==> src/rtl/fetch_stage.sv <==
// PC/fetch stage: drives the imem address, captures the returned word into a one-entry IR for decode.
// Sequential fetch sustains one word per cycle; a branch delivers its target word two edges later; ir_ready low stalls the PC and IR.
module fetch_stage #(
    parameter int                    PC_WIDTH    = 8,
    parameter int                    INS_WIDTH   = 8,
    parameter int                    MEM_DEPTH   = 12,
    parameter logic [PC_WIDTH-1:0]   RESET_PC    = '0,
    parameter logic [INS_WIDTH-1:0]  HALT_OPCODE = 8'hFF
) (
    input  logic                  clk,
    input  logic                  rst,
    output logic [PC_WIDTH-1:0]   pc_out,
    input  logic [INS_WIDTH-1:0]  inscode_in,
    input  logic                  branch_en,
    input  logic [PC_WIDTH-1:0]   branch_target,
    input  logic                  resume,
    output logic [INS_WIDTH-1:0]  ir_out,
    output logic [PC_WIDTH-1:0]   ir_pc,
    output logic                  ir_valid,
    input  logic                  ir_ready,
    output logic                  halted,
    output logic                  addr_err
);

    localparam logic [PC_WIDTH-1:0] LAST_PC = PC_WIDTH'(MEM_DEPTH - 1);

    typedef enum logic {
        FETCH  = 1'b0,
        HALTED = 1'b1
    } state_t;

    state_t                 state, state_nxt;
    logic [PC_WIDTH-1:0]    pc, pc_nxt;
    logic [INS_WIDTH-1:0]   ir_nxt;
    logic [PC_WIDTH-1:0]    ir_pc_nxt;
    logic                   ir_valid_nxt;
    logic                   addr_err_nxt;
    logic                   load;

    assign pc_out = pc;
    assign halted = (state == HALTED);

    always_ff @(posedge clk) begin
        if (rst) begin
            state    <= FETCH;
            pc       <= RESET_PC;
            ir_out   <= '0;
            ir_pc    <= '0;
            ir_valid <= 1'b0;
            addr_err <= 1'b0;
        end else begin
            state    <= state_nxt;
            pc       <= pc_nxt;
            ir_out   <= ir_nxt;
            ir_pc    <= ir_pc_nxt;
            ir_valid <= ir_valid_nxt;
            addr_err <= addr_err_nxt;
        end
    end

    always_comb begin
        state_nxt    = state;
        pc_nxt       = pc;
        ir_nxt       = ir_out;
        ir_pc_nxt    = ir_pc;
        ir_valid_nxt = ir_valid;
        addr_err_nxt = addr_err;
        // A full IR that drains this cycle can be refilled in the same cycle.
        load         = !ir_valid || ir_ready;

        if (branch_en) begin
            // Redirect wins over everything; the word on inscode_in is dropped.
            ir_valid_nxt = 1'b0;
            state_nxt    = FETCH;
            if (branch_target <= LAST_PC) begin
                pc_nxt = branch_target;
            end else begin
                pc_nxt       = RESET_PC;
                addr_err_nxt = 1'b1;
            end
        end else if (state == FETCH) begin
            if (load) begin
                ir_nxt       = inscode_in;
                ir_pc_nxt    = pc;
                ir_valid_nxt = 1'b1;
                pc_nxt       = (pc == LAST_PC) ? '0 : pc + PC_WIDTH'(1);
                if (inscode_in == HALT_OPCODE) begin
                    state_nxt = HALTED;
                end
            end
        end else begin
            if (ir_ready) begin
                ir_valid_nxt = 1'b0;
            end
            if (resume) begin
                state_nxt = FETCH;
            end
        end
    end

endmodule
==> config.mk <==
export PLATFORM = asap7
export DESIGN_NAME = fetch_stage
export DESIGN_NICKNAME = d
export VERILOG_FILES = /design/src/rtl/fetch_stage.sv
export SDC_FILE = /design/constraint.sdc
export NUM_CORES = 1
export LEC_CHECK = 0
export BUFFER_PORTS_ARGS = -buffer_cell BUFx4_ASAP7_75t_R
export CORE_ASPECT_RATIO = 1.1
export CORE_MARGIN = 3
export CORE_UTILIZATION = 46
export CORNER = BC
export CTS_CLUSTER_DIAMETER = 10
export DETAILED_ROUTE_END_ITERATION = 10
export GPL_ROUTABILITY_DRIVEN = 0
export PLACE_DENSITY = 0.81
export SLEW_MARGIN = 30
export SYNTH_ARGS = -nofsm -noshare
export SYNTH_HDL_FRONTEND = slang
export SYNTH_SLANG_ARGS = --single-unit
==> constraint.sdc <==
# times in ps, capacitances in fF
create_clock -name clk -period 145 [get_ports clk]
set_input_delay 14.5 -clock clk [delete_from_list [all_inputs] [get_ports clk]]
set_output_delay 14.5 -clock clk [all_outputs]
set_load 2 [all_outputs]
==> load_flow_metrics.sql, run 1 <==
INSERT INTO impl_metrics (metric_group, metric, value, unit) VALUES
('sta', 'setup_ws', '-3.14', 'ps'),
('pwr', 'irDropWorstVdd', '8.61', 'mV'),
('placement', 'port_buffers', '47', ''),
('synthesis', 'yosysUniqueCellTypes', '23', ''),
('synthesis', 'synth-warning-count', '1', ''),
('outcome', 'violations', 'setup timing', ''),
('drt', 'antenna_violating_nets_post_route', '0', ''),
('pwr', 'power_per_cell_area', '23700', 'mW/mm²'),
('die', 'core.rowCount', '23', ''),
('drt', 'wl', '521', 'µm'),
('outcome', 'run_status', 'finished with violations', ''),
('clock_tree', 'clock_tree.buffer_depth', '2', ''),
('clock_tree', 'ctsRootBufferMaster', 'BUFx2_ASAP7_75t_R', ''),
('synthesis', 'yosysTopAreaCellShare', '42.9', '%'),
('cells_and_area', 'fin_area', '27.4', 'µm²'),
('min_path', 'holdCritStartpoint', 'branch_target[1]', ''),
('synthesis', 'ys_top_cells_by_area', 'DFFHQNx1_ASAP7_75t_R, OA211x2_ASAP7_75t_R, OR3x1_ASAP7_75t_R', ''),
('pwr', 'power.clock.fraction', '32.8', '%'),
('clock_tree', 'clk_pin_slew', '36', 'ps'),
('synthesis', 'ys_seq_area_share', '42.9', '%'),
('die', 'die-width', '12.0', 'µm'),
('sta', 'post-route-min-period', '148', 'ps'),
('sta', 'report.final.slew_viol_count', '0', ''),
('setup_path', 'r2r_start', 'pc_out[0]$_SDFFE_PP0P_', ''),
('synthesis', 'netlist.top_cell.by_area', 'DFFHQNx1_ASAP7_75t_R', ''),
('synthesis', 'dominant_combinational_cell_family_by_area_after_synthesis', 'compound AO/OA/AOI/OAI gates', ''),
('setup_path', 'timing.setup.critical_path_class', 'register to register', ''),
('min_path', 'holdPathStages', '3', ''),
('global_route', 'grt.m3_usage', '8.00', '%'),
('pwr', 'power.internal', '495', 'µW'),
('flow_run', 'drv.max_cap_violation_count', '0', ''),
('synthesis', 'ys_dominant_reg_cell', 'DFFHQNx1_ASAP7_75t_R', ''),
('sta', 'finalClockSkew', '4.18', 'ps'),
('setup_path', 'critical_path_peak_fanout', '3', ''),
('clock_tree', 'clock_latency_on_the_worst_skew_pair', '40', 'ps'),
('sta', 'worst_slew_pin_slew', '73.4', 'ps'),
('global_route', 'global_route_layer_with_the_greatest_usage', 'M3', ''),
('sta', 'setup_violations', '2', ''),
('sta', 'slew_headroom', '77.0', '%'),
('clock_tree', 'clock-sinks', '27', ''),
('clock_tree', 'tritoncts', 'built', ''),
('cells_and_area', 'num_antenna_cells', '0', ''),
('global_route', 'grt_start_max_net_pins', '22', ''),
('drt', 'drc', '0', ''),
('drt', 'routed_wire_length_per_instance', '1.97', 'µm'),
('synthesis', 'synth_cells', '147', ''),
('drt', 'drt_pass1_iterations', '3', ''),
('synthesis', 'postSynthAreaPerCell', '0.125', 'µm²'),
('pwr', 'p_comb_share', '20.9', '%'),
('die', 'starting_density_of_the_core', '49.3', '%'),
('cells_and_area', 'multi_input_comb_area', '8.63', 'µm²'),
('setup_path', 'cp-start-kind', 'register', ''),
('die', 'chipHeight', '12.6', 'µm'),
('pwr', 'seq_power_share', '46.3', '%'),
('placement', 'place_ws', '-7.67', 'ps'),
('sta', 'min_period_over_period', '102', '%'),
('setup_path', 'required', '176', 'ps'),
('cells_and_area', 'most_common_cell_after_layout_fill_and_taps_aside', 'BUFx4_ASAP7_75t_R', ''),
('drt', 'first_iter_violations', '18', ''),
('global_route', 'grt_m2_use', '7.04', '%'),
('cells_and_area', 'mostFrequentLayoutCells', 'BUFx4_ASAP7_75t_R, DFFHQNx1_ASAP7_75t_R, INVx1_ASAP7_75t_R', ''),
('synthesis', 'synth_nets', '168', ''),
('synthesis', 'synth-simple-area-share', '21.0', '%'),
('cells_and_area', 'final_layout_size_suffix_gt1_share', '54.8', '%'),
('die', 'placeableCoreArea', '37.2', 'µm²'),
('global_route', 'gr-total-overflow', '0', ''),
('clock_tree', 'total_clock_buffers_created_by_cts', '3', ''),
('synthesis', 'synth_compound_area_share', '22.5', '%'),
('drt', 'routed-via-count', '1607', ''),
('synthesis', 'synth_fa_ha_area_share', '0', '%'),
('synthesis', 'mapped_area', '18.4', 'µm²');
==> how the worst max path moves through the flow <==
stage / start / end / slack (ps)
finish: pc_out[0]$_SDFFE_PP0P_ / pc_out[6]$_SDFFE_PP0P_ / -3
floorplan: pc_out[0]$_SDFFE_PP0P_ / pc_out[7]$_SDFFE_PP0P_ / -16
global placement: pc_out[0]$_SDFFE_PP0P_ / pc_out[7]$_SDFFE_PP0P_ / -6
detailed placement: pc_out[0]$_SDFFE_PP0P_ / pc_out[7]$_SDFFE_PP0P_ / -8
global route: pc_out[0]$_SDFFE_PP0P_ / pc_out[7]$_SDFFE_PP0P_ / -8
CTS: pc_out[0]$_SDFFE_PP0P_ / pc_out[6]$_SDFFE_PP0P_ / -3
==> state kept, by name, summed over array words and instances, names as in the netlist <==
name / cells
ir_pc: 8
ir_out: 8
ir_valid: 1
halted: 1
pc_out: 8
addr_err: 1
==> worst max-delay path: stages, from the launching register on <==
cell and delay, ps:
DFFHQNx2_ASAP7_75t_R 49, OR4x1_ASAP7_75t_R 31, OR3x2_ASAP7_75t_R 31, OAI21x1_ASAP7_75t_R 10, AND3x1_ASAP7_75t_R 18
==> stage by stage <==
step,power [mW],instances,setup TNS (ps)
after CTS,0.651,260,-5.25
after floorplan,0.383,147,-33.4
after detailed placement,0.437,241,-8.62
after global routing,0.668,265,-24.5
final,0.650,265,-5.45
after global placement,0.436,241,-5.76
==> power by group through the flow <==
stage	clock network, mW	logic [mW]	registers (mW)
6_report	0.213	0.136	0.301
5_1_grt	0.223	0.143	0.302
4_1_cts	0.216	0.134	0.301
3_5_place_dp	0	0.127	0.311
3_3_place_gp	0	0.125	0.311
2_1_floorplan	0	0.0710	0.312
==> cell type report <==
class	count	area share, %
clock buffer	4	2.39
timing repair buffer	76	27.0
inverter	31	5.48
tap	46	4.89
sequential	27	28.8
multi-input combinational	81	31.5
==> synthesized netlist by cell type, drive strengths merged, types with 2 or more instances <==
master,n
OAI22,2
OA21,7
AND4,4
INV,31
AOI21,3
OAI21,3
BUF,8
NOR2,6
OR4,3
OA211,16
AND2,3
OR3,18
AND3,5
XNOR2,3
OA33,2
AO21,3
DFFHQN,27
==> cell families (layout without fill, tap and decap cells) <==
group           after synthesis  in the layout
simple gates                 42             42
buf+inv                      39            111
compound gates               36             36
flops                        27             27
xor+xnor                      3              3
==> layer usage <==
metal,vias up,routed length [µm]
M7,-,0
M6,0,0
M5,0,62
M4,42,71
M3,125,228
M2,799,158
M1,641,-
==> timing repair <==
item                                   4_1_cts  5_1_grt
hold buffers                                 6        1
pin swaps                                    2        1
endpoints found under the hold margin        5        1
setup buffers                                9        4
gates resized for setup                      7       14
setup endpoints to repair                   10       13
(Power assumes the default switching activity.)
==> run 2: changes to the inputs <==
==> constraint.sdc (replaced) <==
# times in ps, capacitances in fF
create_clock -name clk -period 145 [get_ports clk]
set_input_delay 21.75 -clock clk [delete_from_list [all_inputs] [get_ports clk]]
set_output_delay 21.75 -clock clk [all_outputs]
set_load 2 [all_outputs]
==> run 2 against run 1 <==
Power shrank 8.1%; combinational power about the same; via count is 1.7% higher; the run still ends with setup timing unresolved; clock power down 24%; global-route usage fell by 0.089 points; register-to-register slack hardly changed; sequential power hardly changed; critical path depth stayed put; clock-buffer cell count is the same.
==> load_flow_metrics.sql, run 2 (synthesized netlist as in run 1, its figures left out) <==
INSERT INTO impl_metrics (metric_group, metric, value, unit) VALUES
('cells_and_area', 'area_growth', '48.4', '%'),
('pwr', 'p_comb_share', '22.6', '%'),
('global_route', 'grt.total_usage', '4.09', '%'),
('drt', 'routed_wire_length_per_instance', '2.01', 'µm'),
('setup_path', 'cp-start-kind', 'register', ''),
('sta', 'report.final.slew_viol_count', '0', ''),
('pwr', 'power_per_cell_area', '21900', 'mW/mm²'),
('drt', 'route.detailed.vias_per_inst', '6.24', ''),
('sta', 'rsz0062_at_grt', 'true', ''),
('setup_path', 'required', '177', 'ps'),
('setup_path', 'delay_of_the_slowest_cell_on_the_worst_path', '49', 'ps'),
('outcome', 'violations', 'setup timing', ''),
('global_route', 'first_global_vias', '1581', ''),
('die', 'die-width', '12.0', 'µm'),
('clock_tree', 'total_clock_buffers_created_by_cts', '3', ''),
('placement', 'port_buffers', '47', ''),
('cells_and_area', 'fin_area', '27.2', 'µm²'),
('clock_tree', 'clock-sinks', '27', ''),
('die', 'die_area', '152', 'µm²'),
('setup_path', 'timing.critical_path.slowest_stage_cell', 'DFFHQNx2_ASAP7_75t_R', ''),
('cells_and_area', 'final_cell_count_without_fillers', '262', ''),
('pwr', 'leakage', '19.9', 'nW'),
('clock_tree', 'clk_pin_slew', '35', 'ps'),
('die', 'floorplan.io_pins', '48', ''),
('pwr', 'irDropWorstVdd', '7.67', 'mV'),
('placement', 'place_ws', '-9.82', 'ps'),
('cells_and_area', 'most_common_cell_after_layout_fill_and_taps_aside', 'BUFx4_ASAP7_75t_R', ''),
('flow_run', 'drv.max_cap_violation_count', '0', ''),
('pwr', 'swShare', '24.8', '%'),
('setup_path', 'worstSetupEndpointType', 'register', ''),
('sta', 'setup_ws', '-4.35', 'ps'),
('cells_and_area', 'mostFrequentLayoutCells', 'BUFx4_ASAP7_75t_R, DFFHQNx1_ASAP7_75t_R, INVx1_ASAP7_75t_R, BUFx3_ASAP7_75t_R, OR3x1_ASAP7_75t_R', ''),
('sta', 'setup_violations', '4', ''),
('clock_tree', 'ctsRootBufferMaster', 'BUFx2_ASAP7_75t_R', ''),
('clock_tree', 'clock_latency_on_the_worst_skew_pair', '38', 'ps'),
('setup_path', 'critical_path_peak_fanout', '3', ''),
('die', 'placeableCoreArea', '37.2', 'µm²'),
('global_route', 'gr-total-overflow', '0', ''),
('pwr', 'seq_power_share', '50.4', '%'),
('drt', 'drc', '0', ''),
('sta', 'post-route-min-period', '149', 'ps'),
('die', 'core.rowCount', '23', ''),
('drt', 'drt_pass1_iterations', '3', ''),
('sta', 'final_hold_slack', '4.76', 'ps'),
('placement', 'placed_area', '24.7', 'µm²'),
('drt', 'routed-via-count', '1635', ''),
('die', 'starting_density_of_the_core', '49.3', '%'),
('cells_and_area', 'num-fill-cells', '181', ''),
('setup_path', 'cpLargestDelayFamily', 'simple AND/OR/NAND/NOR gates', ''),
('setup_path', 'cp.arrival', '182', 'ps'),
('pwr', 'p_sw', '148', 'µW'),
('sta', 'worst_slew_pin_slew', '76.3', 'ps'),
('min_path', 'hp-class', 'input port to register', ''),
('outcome', 'run_status', 'finished with violations', ''),
('clock_tree', 'tritoncts', 'built', ''),
('clock_tree', 'htreeDepth', '1', ''),
('placement', 'hpwlAfterDp', '419', 'µm'),
('drt', 'antenna_violating_nets_post_route', '0', ''),
('die', 'chipHeight', '12.6', 'µm'),
('sta', 'finalClockSkew', '3.98', 'ps'),
('setup_path', 'critPathBufInv', '0', ''),
('pwr', 'report.power.total', '597', 'µW'),
('sta', 'slew_headroom', '76.1', '%'),
('pwr', 'power.internal', '449', 'µW'),
('sta', 'finalHoldViolations', '0', ''),
('setup_path', 'crit_chain', 'OR4x1 > OR5x1 > XNOR2x1 > AND2x4', ''),
('pwr', 'power.clock.fraction', '27.1', '%'),
('cells_and_area', 'final_layout_size_suffix_gt1_share', '54.6', '%'),
('global_route', 'first_pass_grt_wire_length', '795', 'µm'),
('global_route', 'grt_start_max_net_pins', '22', ''),
('clock_tree', 'clock_tree.buffer_depth', '2', ''),
('drt', 'first_iter_violations', '23', ''),
('sta', 'min_period_over_period', '103', '%'),
('drt', 'wl', '527', 'µm'),
('setup_path', 'timing.setup.critical_path_class', 'register to register', ''),
('sta', 'fmaxAchievable', '6.70', 'GHz'),
('placement', 'placed_instances', '241', ''),
('cells_and_area', 'num_antenna_cells', '0', ''),
('cells_and_area', 'nets', '238', '');
==> run 2: cell count changes in the layout (fill, tap and decap cells not counted), sizes merged <==
cell / previous run / this run
BUF: 80 / 77
==> run 2: layer usage <==
metal | vias up | wire length (µm) | track usage [%]
M1 | 636 | - | -
M5 | 2 | 66 | 3.27
M2 | 836 | 155 | 6.59
M7 | - | 0 | 0
M4 | 45 | 68 | 2.42
M3 | 116 | 237 | 7.94
M6 | 0 | 0 | 0
==> run 2: cell type report <==
cell class | count | area, µm² | share of cell area, %
multi-input combinational | 81 | 8.63 | 31.7
clock buffer | 4 | 0.452 | 1.66
timing repair buffer | 73 | 7.38 | 27.1
sequential | 27 | 7.89 | 29.0
inverter | 31 | 1.55 | 5.67
tap | 46 | 1.34 | 4.93
==> run 2: path summary, 6_finish.rpt <==
check / start / end / slack (ps) / depth (start not counted)
setup / recovery: pc_out[0]$_SDFFE_PP0P_ / pc_out[7]$_SDFFE_PP0P_ / -4 / 4
hold / removal: resume / halted$_SDFF_PP0_ / 5 / 3
setup reg to reg: pc_out[0]$_SDFFE_PP0P_ / pc_out[7]$_SDFFE_PP0P_ / -4 / 4
hold reg to reg: addr_err$_SDFFE_PP0P_ / addr_err$_SDFFE_PP0P_ / 48 / 2
==> run 2: repair_timing <==
action | in CTS | in global routing
pin swaps | 3 | 6
gates resized for setup | 19 | 10
hold buffers | 1 | 0
setup buffers | 9 | 7
hold endpoints to repair | 3 | 0
endpoints found under the setup margin | 11 | 13
cloned | 0 | 0
==> run 2: metrics by stage <==
stage / utilization, % / TNS [ps]
after floorplan: - / -33.4
after global placement: 66.4 / -5.77
after detailed placement: 66.4 / -13.0
after CTS: 71.0 / -13.0
after global routing: 73.2 / -40.1
final: 73.2 / -9.72
==> run 2: power by group through the flow <==
| stage | Clock [mW] | Combinational [mW] | Sequential [mW] |
|---|---|---|---|
| floorplan | 0 | 0.0710 | 0.312 |
| global placement | 0 | 0.125 | 0.311 |
| CTS | 0.162 | 0.132 | 0.301 |
| global route | 0.170 | 0.141 | 0.302 |
| finish | 0.162 | 0.135 | 0.301 |
| detailed placement | 0 | 0.126 | 0.311 |
==> run 2: worst reg2reg max path, stage delays in order (launching register included) <==
cell and delay, ps:
DFFHQNx2_ASAP7_75t_R 49, OR4x1_ASAP7_75t_R 31, OR5x1_ASAP7_75t_R 36, XNOR2x1_ASAP7_75t_R 13, AND2x4_ASAP7_75t_R 15
==> run 3: changes to the inputs <==
Settings changed: CORE_MARGIN 3 to 1.2, CTS_BUF_LIST set to BUFx8_ASAP7_75t_R BUFx16f_ASAP7_75t_R.
==> run 3 against run 2 <==
The flow still finishes with violations (setup timing); global-route usage rose by 2.7 points; critical path depth unchanged; cell area decreased by 1.6%; register-to-register slack hardly changed; maximum frequency increased by 0.33%; die area fell by 50%; combinational power hardly changed; non-clock buffer count down 3; critical endpoint unchanged; largest cell class unchanged; largest power group unchanged.
==> load_flow_metrics.sql, run 3 (synthesized netlist as in run 1, its figures left out) <==
INSERT INTO impl_metrics (metric_group, metric, value, unit) VALUES
('min_path', 'hp-class', 'input port to register', ''),
('sta', 'slew_headroom', '77.4', '%'),
('pwr', 'power.clock.fraction', '29.8', '%'),
('setup_path', 'required', '178', 'ps'),
('global_route', 'first_pass_grt_wire_length', '653', 'µm'),
('outcome', 'violations', 'setup timing', ''),
('global_route', 'grt_start_max_net_pins', '19', ''),
('sta', 'fmaxAchievable', '6.72', 'GHz'),
('pwr', 'leakage', '19.1', 'nW'),
('sta', 'finalHoldViolations', '0', ''),
('placement', 'port_buffers', '47', ''),
('sta', 'min_period_over_period', '103', '%'),
('setup_path', 'critical_path_peak_fanout', '3', ''),
('clock_tree', 'tritoncts', 'built', ''),
('pwr', 'swShare', '23.9', '%'),
('global_route', 'gr-total-overflow', '0', ''),
('setup_path', 'critPathCapture', 'pc_out[7]$_SDFFE_PP0P_', ''),
('cells_and_area', 'fin_area', '26.8', 'µm²'),
('clock_tree', 'clock-sinks', '27', ''),
('pwr', 'irDropWorstVdd', '8.38', 'mV'),
('sta', 'worst_slew_pin_slew', '72.4', 'ps'),
('pwr', 'p_sw', '148', 'µW'),
('cells_and_area', 'nets', '235', ''),
('setup_path', 'cp-start-kind', 'register', ''),
('sta', 'rsz0062_at_grt', 'true', ''),
('drt', 'antenna_violating_nets_post_route', '0', ''),
('die', 'die_area', '76.0', 'µm²'),
('pwr', 'seq_power_share', '48.7', '%'),
('setup_path', 'r2r_start', 'pc_out[0]$_SDFFE_PP0P_', ''),
('cells_and_area', 'final_layout_size_suffix_gt1_share', '52.1', '%'),
('cells_and_area', 'num_antenna_cells', '0', ''),
('global_route', 'global_routing_m4_resource_utilization', '3.35', '%'),
('global_route', 'grt.total_usage', '6.77', '%'),
('sta', 'setup_ws', '-3.86', 'ps'),
('pwr', 'p_comb_share', '21.5', '%'),
('clock_tree', 'clock_latency_on_the_worst_skew_pair', '35', 'ps'),
('cells_and_area', 'mostFrequentLayoutCells', 'BUFx4_ASAP7_75t_R, INVx1_ASAP7_75t_R, DFFHQNx1_ASAP7_75t_R', ''),
('clock_tree', 'total_clock_buffers_created_by_cts', '3', ''),
('drt', 'route.detailed.vias_per_inst', '6.17', ''),
('clock_tree', 'clk_pin_slew', '14', 'ps'),
('global_route', 'grt.m3_usage', '13.3', '%'),
('die', 'starting_density_of_the_core', '49.8', '%'),
('drt', 'drc', '0', ''),
('setup_path', 'reg2reg_depth', '4', ''),
('drt', 'drt_pass1_iterations', '2', ''),
('placement', 'hpwlAfterDp', '334', 'µm'),
('cells_and_area', 'num-fill-cells', '189', ''),
('sta', 'setup_violations', '2', ''),
('global_route', 'global_route_layer_with_the_greatest_usage', 'M3', ''),
('die', 'die-width', '8.42', 'µm'),
('outcome', 'run_status', 'finished with violations', ''),
('drt', 'first_iter_violations', '24', ''),
('drt', 'routed-via-count', '1599', ''),
('min_path', 'holdPathStages', '3', ''),
('drt', 'detailroute.wirelength.m3', '203', 'µm'),
('placement', 'placed_area', '24.9', 'µm²'),
('pwr', 'power_per_cell_area', '23100', 'mW/mm²'),
('clock_tree', 'htreeDepth', '1', ''),
('setup_path', 'worstSetupEndpointType', 'register', ''),
('sta', 'post-route-min-period', '149', 'ps'),
('drt', 'routed_wire_length_per_instance', '1.67', 'µm'),
('sta', 'report.final.slew_viol_count', '0', ''),
('die', 'core.rowCount', '23', ''),
('die', 'placeableCoreArea', '36.9', 'µm²'),
('flow_run', 'drv.max_cap_violation_count', '0', ''),
('die', 'chipHeight', '9.03', 'µm'),
('drt', 'routed_wire_length_on_m4', '52', 'µm'),
('die', 'floorplan.io_pins', '48', ''),
('setup_path', 'timing.setup.critical_path_class', 'register to register', ''),
('clock_tree', 'clock_tree.buffer_depth', '2', ''),
('cells_and_area', 'most_common_cell_after_layout_fill_and_taps_aside', 'BUFx4_ASAP7_75t_R', ''),
('setup_path', 'setup.reg_to_reg.worst_slack', '-4', 'ps'),
('pwr', 'power.internal', '472', 'µW'),
('clock_tree', 'ctsRootBufferMaster', 'BUFx8_ASAP7_75t_R', ''),
('global_route', 'first_global_vias', '1486', ''),
('setup_path', 'cp.arrival', '182', 'ps'),
('drt', 'wl', '432', 'µm'),
('cells_and_area', 'final_util', '72.7', '%'),
('drt', 'wl_m2', '139', 'µm'),
('setup_path', 'timing.rr.end', 'pc_out[7]$_SDFFE_PP0P_', ''),
('sta', 'finalClockSkew', '1.80', 'ps'),
('global_route', 'grt_m2_use', '13.0', '%'),
('cells_and_area', 'area_growth', '46.1', '%'),
('setup_path', 'setup.worst_path.start', 'pc_out[0]$_SDFFE_PP0P_', '');
[run 3: power groups by stage]
stage / Clock (mW) / Sequential [mW] / Combinational (mW)
5_1_grt: 0.195 / 0.302 / 0.139
4_1_cts: 0.187 / 0.302 / 0.127
3_5_place_dp: 0 / 0.311 / 0.125
6_report: 0.185 / 0.302 / 0.133
2_1_floorplan: 0 / 0.312 / 0.0710
3_3_place_gp: 0 / 0.311 / 0.124
[run 3: final cells by class]
cell class	instances	area (µm²)	area share, %
Timing Repair Buffer	70	6.95	25.9
Tap cell	46	1.34	5.00
Sequential cell	27	7.89	29.4
Inverter	31	1.47	5.49
Multi-Input combinational cell	81	8.57	32.0
Clock inverter	1	0.0583	0.218
Clock buffer	3	0.525	1.96
[run 3: what timing repair did]
item	in CTS	in global routing
hold endpoints to repair	0	1
setup endpoints to repair	6	11
setup buffers	1	10
gates resized for setup	6	9
pin swaps	2	0
hold buffers	0	1
[run 3: per-stage QoR]
stage / worst slack (ps) / instances / power [mW] / TNS (ps) / hold WS [ps]
6_report: -3.86 / 259 / 0.620 / -4.60 / 10.6
5_1_grt: -6.03 / 259 / 0.636 / -12.7 / 8.88
4_1_cts: -1.94 / 248 / 0.616 / -1.94 / 0.157
3_5_place_dp: -7.37 / 243 / 0.436 / -9.42 / 38.8
3_3_place_gp: -5.21 / 243 / 0.435 / -5.21 / 38.1
2_1_floorplan: -16.1 / 147 / 0.383 / -33.4 / 28.5
[run 3: worst max-delay path: stages, from the launching register on]
cell and delay [ps]:
DFFHQNx2_ASAP7_75t_R 45, OR4x1_ASAP7_75t_R 33, OR5x1_ASAP7_75t_R 36, XNOR2x1_ASAP7_75t_R 19
AND2x4_ASAP7_75t_R 14
[run 3: per-layer routing]
metal | vias to the layer above | part of all wire, %
M2 | 805 | 32
M5 | 0 | 8.3
M4 | 38 | 12
M6 | 0 | 0
M1 | 630 | -
M7 | - | 0
M3 | 126 | 47
[run 3: worst min path at each step]
stage,start,to,slack (ps)
2_1_floorplan,branch_target[2],pc_out[3]$_SDFFE_PP0P_,29
3_3_place_gp,rst,pc_out[2]$_SDFFE_PP0P_,38
3_5_place_dp,rst,pc_out[2]$_SDFFE_PP0P_,39
4_1_cts,rst,pc_out[2]$_SDFFE_PP0P_,0.2
5_1_grt,resume,halted$_SDFF_PP0_,9
6_report,branch_target[2],pc_out[3]$_SDFFE_PP0P_,11
